===== config.mk =====
export PLATFORM = asap7
export DESIGN_NAME = aes_sbox_pipe_flat
export DESIGN_NICKNAME = d
export VERILOG_FILES = /design/src/rtl/aes_sbox_pipe_if.sv /design/src/rtl/aes_sbox_pipe.sv /design/src/flat_wrapper.sv
export SDC_FILE = /design/constraint.sdc
export NUM_CORES = 2
export LEC_CHECK = 0
export BUFFER_PORTS_ARGS = -buffer_cell BUFx2_ASAP7_75t_R
export CAP_MARGIN = 20
export CORE_MARGIN = 1
export CORE_UTILIZATION = 48
export CORNER = BC
export DETAILED_ROUTE_END_ITERATION = 8
export PLACE_DENSITY = 0.7
export SYNTH_ARGS = -nofsm -noshare
export SYNTH_HDL_FRONTEND = slang
export SYNTH_SLANG_ARGS = --single-unit

===== constraint.sdc =====
# times in ps, capacitances in fF
create_clock -name clk -period 1410 [get_ports clk]
set_clock_uncertainty 5 [all_clocks]
set_input_delay 70.5 -clock clk [delete_from_list [all_inputs] [get_ports clk]]
set_output_delay 70.5 -clock clk [all_outputs]
set_load 2 [all_outputs]

===== src/rtl/aes_sbox_pipe_if.sv =====
// -----------------------------------------------------------------------------
// aes_sbox_pipe_if
//   Stream bundle for the pipelined multi-lane AES S-box.
//   Producer (master) drives in_valid / in_data / in_inv and out_ready.
//   The S-box (slave) drives in_ready, out_valid, out_data and busy.
// Signals
//   in_valid   input beat valid
//   in_ready   block can accept a beat this cycle
//   in_data    8*LANES bits, byte k = in_data[8k+7:8k]
//   in_inv     1 = inverse S-box for this beat (only honoured with AES_INV_SBOX_EN)
//   out_valid  output beat valid
//   out_ready  downstream accepts the beat
//   out_data   substituted bytes, same lane order as the input
//   busy       any pipeline stage holds a beat
// -----------------------------------------------------------------------------
interface aes_sbox_pipe_if #(
   parameter int LANES = 4
);
   logic                 in_valid;
   logic                 in_ready;
   logic [8*LANES-1:0]   in_data;
   logic                 in_inv;
   logic                 out_valid;
   logic                 out_ready;
   logic [8*LANES-1:0]   out_data;
   logic                 busy;

   modport master (
      output in_valid, in_data, in_inv, out_ready,
      input  in_ready, out_valid, out_data, busy
   );

   modport slave (
      input  in_valid, in_data, in_inv, out_ready,
      output in_ready, out_valid, out_data, busy
   );
endinterface


===== src/rtl/aes_sbox_pipe.sv =====
// -----------------------------------------------------------------------------
// aes_sbox_pipe
//   Multi-lane pipelined AES S-box. Every lane computes the GF(2^8)
//   multiplicative inverse (poly 0x11B) followed by the AES affine transform.
//   Valid/ready stream, one beat per cycle, lossless stalls with bubble
//   collapsing.
// Parameters
//   LANES   byte lanes per beat (1..16), data width 8*LANES
//   REG_IN  1: register after the inversion (latency 2), 0: single stage (latency 1)
// Ports
//   clk   rising-edge clock
//   rst   synchronous active-high reset, discards every in-flight beat
//   s     aes_sbox_pipe_if.slave stream bundle (in_*, out_*, busy)
// Configuration
//   AES_INV_SBOX_EN  when defined, in_inv=1 selects the inverse S-box
//                    y = inv(iaff(x)); the per-beat flag travels with its beat.
//                    When undefined, in_inv is ignored and no flag logic exists.
// -----------------------------------------------------------------------------
module aes_sbox_pipe #(
   parameter int LANES  = 4,
   parameter bit REG_IN = 1'b1
) (
   input  logic             clk,
   input  logic             rst,
   aes_sbox_pipe_if.slave   s
);
   localparam int         W      = 8 * LANES;
   localparam logic [7:0] AFF_C  = 8'h63;
   localparam logic [7:0] IAFF_D = 8'h05;

   // GF(2^8) multiply, reduction polynomial x^8+x^4+x^3+x+1
   function automatic logic [7:0] gf_mul(input logic [7:0] a, input logic [7:0] b);
      logic [7:0] acc;
      logic [7:0] sh;
      acc = 8'h00;
      sh  = a;
      for (int k = 0; k < 8; k++) begin
         if (b[k]) acc = acc ^ sh;
         sh = {sh[6:0], 1'b0} ^ (sh[7] ? 8'h1B : 8'h00);
      end
      return acc;
   endfunction

   // x^254 = x^2 * x^4 * ... * x^128; zero maps to zero naturally
   function automatic logic [7:0] gf_inv(input logic [7:0] x);
      logic [7:0] sq;
      logic [7:0] acc;
      sq  = x;
      acc = 8'h01;
      for (int k = 1; k < 8; k++) begin
         sq  = gf_mul(sq, sq);
         acc = gf_mul(acc, sq);
      end
      return acc;
   endfunction

   // Forward affine; 3-bit casts give the mod-8 bit indexing
   function automatic logic [7:0] aff(input logic [7:0] x);
      logic [7:0] y;
      y = 8'h00;
      for (int i = 0; i < 8; i++) begin
         y[3'(i)] = x[3'(i)] ^ x[3'(i + 4)] ^ x[3'(i + 5)] ^ x[3'(i + 6)]
                  ^ x[3'(i + 7)] ^ AFF_C[3'(i)];
      end
      return y;
   endfunction

`ifdef AES_INV_SBOX_EN
   // Inverse affine, applied ahead of the inversion for inverse beats
   function automatic logic [7:0] iaff(input logic [7:0] x);
      logic [7:0] y;
      y = 8'h00;
      for (int i = 0; i < 8; i++) begin
         y[3'(i)] = x[3'(i + 2)] ^ x[3'(i + 5)] ^ x[3'(i + 7)] ^ IAFF_D[3'(i)];
      end
      return y;
   endfunction
`endif

   logic [W-1:0] w_inv_data;      // inverted bytes of the incoming beat
   logic [W-1:0] w_s2_src_data;   // inverted bytes feeding the output stage
   logic [W-1:0] w_s2_next;       // final bytes to load into S2
   logic         w_s2_src_valid;
   logic         w_s2_src_inv;
   logic         w_s2_load;
   logic         w_first_load;
   logic         w_s1_valid;

   logic         r_s2_valid;
   logic [W-1:0] r_s2_data;

   // Per-lane datapath; lanes share no state
   genvar gi;
   generate
      for (gi = 0; gi < LANES; gi++) begin : g_lane
         logic [7:0] w_pre_byte;
         logic [7:0] w_src_byte;
`ifdef AES_INV_SBOX_EN
         assign w_pre_byte = s.in_inv ? iaff(s.in_data[8*gi +: 8]) : s.in_data[8*gi +: 8];
`else
         assign w_pre_byte = s.in_data[8*gi +: 8];
`endif
         assign w_inv_data[8*gi +: 8] = gf_inv(w_pre_byte);
         assign w_src_byte            = w_s2_src_data[8*gi +: 8];
         // Inverse beats skip the output affine
         assign w_s2_next[8*gi +: 8]  = w_s2_src_inv ? w_src_byte : aff(w_src_byte);
      end
   endgenerate

   // S2 advances whenever it is empty or its beat is being taken
   assign w_s2_load = !r_s2_valid || s.out_ready;

   generate
      if (REG_IN) begin : g_s1
         logic         r_s1_valid;
         logic [W-1:0] r_s1_data;
         logic         w_s1_load;

         // Bubble collapse: an empty S1 loads even while S2 is stalled
         assign w_s1_load = !r_s1_valid || w_s2_load;

`ifdef AES_INV_SBOX_EN
         logic r_s1_inv;
         always_ff @(posedge clk) begin
            if (rst) begin
               r_s1_inv <= 1'b0;
            end else if (w_s1_load && s.in_valid) begin
               r_s1_inv <= s.in_inv;
            end
         end
         assign w_s2_src_inv = r_s1_inv;
`endif

         always_ff @(posedge clk) begin
            if (rst) begin
               r_s1_valid <= 1'b0;
               r_s1_data  <= '0;
            end else if (w_s1_load) begin
               r_s1_valid <= s.in_valid;
               if (s.in_valid) begin
                  r_s1_data <= w_inv_data;
               end
            end
         end

         assign w_s2_src_valid = r_s1_valid;
         assign w_s2_src_data  = r_s1_data;
         assign w_first_load   = w_s1_load;
         assign w_s1_valid     = r_s1_valid;
      end else begin : g_no_s1
`ifdef AES_INV_SBOX_EN
         assign w_s2_src_inv = s.in_inv;
`endif
         assign w_s2_src_valid = s.in_valid;
         assign w_s2_src_data  = w_inv_data;
         assign w_first_load   = w_s2_load;
         assign w_s1_valid     = 1'b0;
      end
   endgenerate

`ifndef AES_INV_SBOX_EN
   assign w_s2_src_inv = 1'b0;
`endif

   always_ff @(posedge clk) begin
      if (rst) begin
         r_s2_valid <= 1'b0;
         r_s2_data  <= '0;
      end else if (w_s2_load) begin
         r_s2_valid <= w_s2_src_valid;
         if (w_s2_src_valid) begin
            r_s2_data <= w_s2_next;
         end
      end
   end

   // in_ready depends only on stage valids and out_ready, never on in_valid
   assign s.in_ready  = w_first_load;
   assign s.out_valid = r_s2_valid;
   assign s.out_data  = r_s2_data;
   assign s.busy      = r_s2_valid | w_s1_valid;

endmodule


===== src/flat_wrapper.sv =====
// flat-port wrapper written by rule: the top's interface ports become plain ports
module aes_sbox_pipe_flat 
#(
   parameter int LANES  = 4,
   parameter bit REG_IN = 1'b1
)
  (clk, rst, s_in_valid, s_in_data, s_in_inv, s_out_ready, s_in_ready, s_out_valid, s_out_data, s_busy);
  aes_sbox_pipe_if #(.LANES(LANES)) s_i ();
  input  logic clk;
  input  logic rst;
  input wire logic [$bits(s_i.in_valid)-1:0] s_in_valid;
  input wire logic [$bits(s_i.in_data)-1:0] s_in_data;
  input wire logic [$bits(s_i.in_inv)-1:0] s_in_inv;
  input wire logic [$bits(s_i.out_ready)-1:0] s_out_ready;
  output wire logic [$bits(s_i.in_ready)-1:0] s_in_ready;
  output wire logic [$bits(s_i.out_valid)-1:0] s_out_valid;
  output wire logic [$bits(s_i.out_data)-1:0] s_out_data;
  output wire logic [$bits(s_i.busy)-1:0] s_busy;
  assign s_i.in_valid = s_in_valid;
  assign s_i.in_data = s_in_data;
  assign s_i.in_inv = s_in_inv;
  assign s_i.out_ready = s_out_ready;
  assign s_in_ready = s_i.in_ready;
  assign s_out_valid = s_i.out_valid;
  assign s_out_data = s_i.out_data;
  assign s_busy = s_i.busy;
  aes_sbox_pipe #(.LANES(LANES), .REG_IN(REG_IN)) u_core (.clk(clk), .rst(rst), .s(s_i));
endmodule

# Word-level counts from Yosys, hierarchy flattened
# Cells that the tools add are included.
[classes]
mux = 812
bitwise_logic = 769
n_reduce_logical = 6
[ops]
columns = ["op", "n"]
rows = [
  ["8-bit XOR", 714],
  ["8-bit two-way mux", 412],
  ["5-bit two-way mux", 367],
  ["8-bit by 5-bit XOR with 8-bit output", 6],
  ["3-bit two-way mux", 12],
  ["7-bit two-way mux", 4],
  ["1-bit inverter (first input constant)", 28],
  ["6-bit two-way mux", 4],
  ["3-bit XOR", 8],
  ["4-bit two-way mux", 4],
  ["2-bit two-way mux", 5],
  ["1-bit XOR", 8],
  ["1-bit two-way mux", 4],
  ["1-bit inverter", 4],
  ["2-bit AND reduction", 2],
  ["1-bit logical NOT", 2],
  ["1-bit logical OR", 2],
  ["1-bit OR", 1],
]
[word_totals]
regBits = 45
input_bits = 37

# Longest topological paths before layout
[depth]
ltp_word = 127
ltp_mapped = 52
mapped_depth_nobuf = 45

# Worst setup path after synthesis
# OpenSTA, ideal clock, no wires.
[synth_path]
path_kind = "input -> register"
startpoint = "in s_in_data[27]"
endpoint = "reg u_core.g_s1.r_s1_data[26]"
setup_ps = 15.4
t_arrival_ps = 1229.2
required_ps = 1389.6
slack_ps = 160.4
path_stages = 48
path_cell_list = "BUFx4f -> XNOR2x2 -> OA211x2 -> OA211x2 -> OR3x1 -> AO21x2 -> AO21x1 -> XOR2x2 -> AO21x1 -> BUFx3 -> AND3x1 -> XOR2x2 -> XNOR2x1 -> XNOR2x1 -> XNOR2x2 -> XOR2x2 -> XNOR2x2 -> OA211x2 -> [... 12 more ...] -> OR3x1 -> OA211x2 -> OR3x1 -> BUFx6f -> AO21x2 -> AOI21x1 -> OA21x2 -> XNOR2x1 -> XNOR2x1 -> XNOR2x2 -> XNOR2x1 -> AO21x1 -> AND3x2 -> OR3x1 -> AO21x1 -> AO21x1 -> AO21x1 -> AOI21x1"
[synth_between]
elab_chain_cells = 122
elab_cells_between_ends = 378
classes_between = "mux (196); bitwise (182)"
[synth_rtl]
columns = ["element", "line", "source"]
rows = [
  ["start: declaration", "flat_wrapper.sv:12", "input wire logic [$bits(s_i.in_data)-1:0] s_in_data;"],
  ["8-bit XOR", "aes_sbox_pipe.sv:39", "sh = {sh[6:0], 1'b0} ^ (sh[7] ? 8'h1B : 8'h00);"],
  ["8-bit XOR", "aes_sbox_pipe.sv:38", "if (b[k]) acc = acc ^ sh;"],
  ["8-bit two-way mux", "aes_sbox_pipe.sv:38", ""],
  ["8-bit XOR", "aes_sbox_pipe.sv:38", ""],
  ["8-bit two-way mux", "aes_sbox_pipe.sv:38", ""],
  ["8-bit XOR", "aes_sbox_pipe.sv:38", ""],
  ["8-bit two-way mux", "aes_sbox_pipe.sv:38", ""],
  ["8-bit XOR", "aes_sbox_pipe.sv:38", ""],
  ["[... 106 more ...]", "-", ""],
  ["3-bit XOR", "aes_sbox_pipe.sv:38", ""],
  ["3-bit two-way mux", "aes_sbox_pipe.sv:38", ""],
  ["3-bit XOR", "aes_sbox_pipe.sv:38", ""],
  ["3-bit two-way mux", "aes_sbox_pipe.sv:38", ""],
  ["3-bit XOR", "aes_sbox_pipe.sv:38", ""],
  ["3-bit two-way mux", "aes_sbox_pipe.sv:38", ""],
  ["3-bit XOR", "aes_sbox_pipe.sv:38", ""],
  ["3-bit two-way mux (*)", "aes_sbox_pipe.sv:38", ""],
  ["end signal: assignment", "aes_sbox_pipe.sv:141", "r_s1_data <= w_inv_data;"],
  ["end: declaration", "aes_sbox_pipe.sv:116", "logic [W-1:0] r_s1_data;"],
]
# Every way passes the cells marked *; elsewhere a longest branch is shown, timed or not.
# A chain may end at the register's enable or synchronous reset.

# Worst setup path in the final report
[layout_path]
startpoint = "in s_in_data[31]"
endpoint = "reg u_core.g_s1.r_s1_data[26]"
[layout_between]
elab_chain_cells = 124
elab_cells_between_ends = 380
classes_between = "mux (198); bitwise (182)"
[layout_rtl]
columns = ["element", "line"]
rows = [
  ["5-bit two-way mux", "aes_sbox_pipe.sv:39"],
  ["8-bit XOR", "aes_sbox_pipe.sv:39"],
  ["8-bit XOR", "aes_sbox_pipe.sv:38"],
  ["8-bit two-way mux", "aes_sbox_pipe.sv:38"],
  ["8-bit XOR", "aes_sbox_pipe.sv:38"],
  ["8-bit two-way mux", "aes_sbox_pipe.sv:38"],
  ["8-bit XOR", "aes_sbox_pipe.sv:38"],
  ["8-bit two-way mux", "aes_sbox_pipe.sv:38"],
  ["[... 108 more ...]", "-"],
  ["3-bit XOR", "aes_sbox_pipe.sv:38"],
  ["3-bit two-way mux", "aes_sbox_pipe.sv:38"],
  ["3-bit XOR", "aes_sbox_pipe.sv:38"],
  ["3-bit two-way mux", "aes_sbox_pipe.sv:38"],
  ["3-bit XOR", "aes_sbox_pipe.sv:38"],
  ["3-bit two-way mux", "aes_sbox_pipe.sv:38"],
  ["3-bit XOR", "aes_sbox_pipe.sv:38"],
  ["3-bit two-way mux (*)", "aes_sbox_pipe.sv:38"],
]
# Marks and branches as above.

==> results.py <==
metrics = {
    "global_route": {
        "grt.m2_usage": 0.276,
        "grt_pass1_wl_um": 26200,
        "grt_util_m3": 0.246,
        "grt.m4_usage": 0.00845,
        "grt_start_max_net_pins": 25,
        "grt_pass1_vias": 49100,
        "track_usage": 0.112,
        "grt_busiest_layer": "M2",
        "grt_overflow": 0,
    },
    "logic_synthesis": {
        "ys_ff_latch": 27,
        "yosysSeqAreaShare": 0.0103,
        "syn_avg_cell_area_sq_um": 0.121,
        "synthDistinctLibCells": 59,
        "yosysWarnings": 1,
        "ys_async_sr_fraction": 0,
        "synthesis.area_sq_um": 768,
        "synthFlopType": "DFFHQNx1",
        "synthCells": 6347,
    },
    "die": {
        "io_pins": 72,
        "die_area_sq_um": 1760,
        "coreArea_sq_um": 1590,
        "die_h_um": 42.0,
        "die_width_um": 42.0,
        "rows": 147,
        "start_util": 0.484,
    },
    "timing": {
        "tns_ps": 0,
        "period_minus_slack_ps": 1346,
        "period_share": 0.954,
        "fmax_ghz": 0.743,
        "setup_viol": 0,
        "finalMaxSlewViolations": 0,
        "relSlewSlack": 0.636,
        "grt_setup_unrepaired": "false",
        "finalHoldViolations": 0,
        "worst_slew_pin_slew_ps": 117,
    },
    "cts": {
        "cts-htree-levels": 1,
        "cts_resized": 0,
        "root_buffer": "BUFx8",
        "cts_tree": "done",
        "cts_buffers": 3,
        "clock_latency_ps": 36,
        "hold_buffers": 0,
        "cts_buffer_depth": 2,
        "clkTransAtPathRegs_ps": 14,
        "cts_sinks": 27,
        "cts_setup_buffers": 0,
    },
    "run": {
        "drv_cap": 0,
    },
    "layout": {
        "final_common_cell": "XNOR2x2",
        "n_antenna_cell": 0,
        "nets": 6228,
        "final_cell_mix": "XNOR2x2, AND2x2, AO21x1",
        "multi_input_area_sq_um": 725,
        "fill_cells": 8074,
        "seqCellArea_sq_um": 7.87,
        "area_growth_pct": -0.638,
        "final_util": 0.481,
        "drive_above_1_share": 0.582,
    },
    "worst_setup_path": {
        "critPathMaxStageDelay_ps": 53,
        "rr_startpoint": "u_core.s.out_valid",
        "crit_path_end": "u_core.g_s1.r_s1_data[26]",
        "reg2reg_to": "u_core.s.out_data[27]",
        "worstPathRequired_ps": 1431,
        "worstSetupEndpointType": "register",
        "reg2reg_depth": 4,
        "timing.critical_path.mode_cell": "XNOR2x1",
        "cp-startpoint": "s_in_data[31]",
        "crit_slowest_cell": "XNOR2x1",
        "path_class": "in -> reg",
        "start_kind": "input port",
        "crit_path_max_fanout": 13,
        "cp.arrival_ps": 1367,
        "rrSetupSlack_ps": 1216,
    },
    "place": {
        "io_buffers": 54,
        "gp_congestion": 0.591,
        "dp_hpwl_um": 13700,
    },
    "detailed_routing": {
        "drc": 0,
        "drt-initial-drc-count": 1026,
        "wire_per_inst_um": 2.62,
        "postRouteAntennaNets": 0,
        "wirelength_um": 17200,
        "vias": 55400,
        "viasPerCell": 8.45,
        "first_pass_iters": 5,
    },
    "hold_path": {
        "hp-class": "reg -> reg",
    },
    "outcome": {
        "status": "finished clean",
    },
}
[worst max-delay path, delay by kind of cell]
| kind | cells | cell delay (ps) |
|---|---|---|
| buffers and inverters | 2 | 52 |
| AOI/OAI and AO/OA | 15 | 362 |
| xor gates and xnor gates | 16 | 515 |
| and+or+nand+nor | 13 | 330 |
[synth_stat cells, types with 5 or more instances]
master    number  area [sq um]
AOI211x1      51          8.92
XNOR2x1      125          21.9
OR3x2         12          1.22
AO22x1        51          6.69
OAI22x1        8          1.17
BUFx8         15          2.62
NAND2x1      356          31.1
BUFx4f        22          2.57
AOI22x1       41          5.98
BUFx6f        28          4.08
AO21x1       459          40.2
BUFx3         39          3.41
XNOR2x2     1666           267
OR2x4          5         0.583
OR3x4         10          1.31
AO21x2        14          1.43
OA211x2      219          25.5
OA31x2         8          1.75
AND4x1        64          6.53
DFFHQNx1      27          7.87
OA21x2       236          24.1
OR4x1         57          5.82
AO221x1       39          5.69
MAJx2          5         0.656
AND2x2       813          71.1
BUFx2        202          14.7
OAI21x1       97          11.3
XOR2x1         7          1.22
OR2x2         63          5.51
AO31x2        11          2.57
AOI21x1      103          12.0
AND5x1         6         0.700
XOR2x2       269          43.1
NAND2x2        5         0.729
AND3x1       298          26.1
NOR2x1       194          17.0
OR3x1        239          20.9
AO32x1        18          2.10
NAND3x1       86          13.8
OR5x1         15          1.75
NOR3x1        56          8.98
OR4x2          7         0.816
AO211x2       94          21.9
AOI221x1       8          1.63
INVx1        169          7.39
[registers in the layout, summed over array words and instances, names as in the netlist]
name                    cells
u_core.g_s1.r_s1_data      12
u_core.g_s1.r_s1_valid      1
u_core.s.out_data          13
u_core.s.out_valid          1
[layer usage]
metal	routed length (um)	vias up
M1	-	21200
M2	6940	31400
M3	8870	2745
M4	1280	105
M5	119	0
M6	0	0
M7	0	-
[how the worst min path moves through the flow]
| stage | from | end | depth (start not counted) |
|---|---|---|---|
| floorplan | u_core.g_s1.r_s1_data[1] | u_core.g_s1.r_s1_data[1] | 2 |
| global placement | u_core.g_s1.r_s1_data[25] | u_core.g_s1.r_s1_data[25] | 2 |
| detailed placement | u_core.g_s1.r_s1_data[9] | u_core.g_s1.r_s1_data[9] | 2 |
| CTS | u_core.g_s1.r_s1_data[9] | u_core.g_s1.r_s1_data[9] | 2 |
| global route | u_core.g_s1.r_s1_data[9] | u_core.g_s1.r_s1_data[9] | 2 |
| finish | u_core.g_s1.r_s1_data[9] | u_core.g_s1.r_s1_data[9] | 2 |
[stage by stage]
stage	hold slack, ps	cell area [sq um]	setup slack, ps	instances
floorplan	40.3	769	160	6362
global placement	41.4	762	47.1	6554
detailed placement	41.8	762	42.5	6554
CTS	42.4	763	82.3	6558
global route	43.8	763	37.1	6558
finish	42.2	763	64.4	6558
[layout make-up]
cell class                 instances  share of cell area
tap                              368              0.0141
inverter                         170             0.00976
timing repair buffer             134              0.0143
tie                               16            0.000917
clock buffer                       4            0.000783
sequential                        27              0.0103
multi-input combinational       5839               0.950
[kinds of logic (layout without fill, tap and decap cells)]
group / Yosys count / in the layout / synth area share
buffers and inverters: 480 / 308 / 0.0459
XOR/XNOR: 2067 / 2067 / 0.434
AND/OR/NAND/NOR: 2299 / 2299 / 0.281
other: 1 / 16 / 0.0000570
flip-flops: 27 / 27 / 0.0103
adder cells (fa/ha/maj): 5 / 5 / 0.000854
AO/OA/AOI/OAI: 1468 / 1468 / 0.228
Power is left out: the tool's default activity adds up to more than one toggle a clock period on the data nets, which glitch-free logic cannot reach.
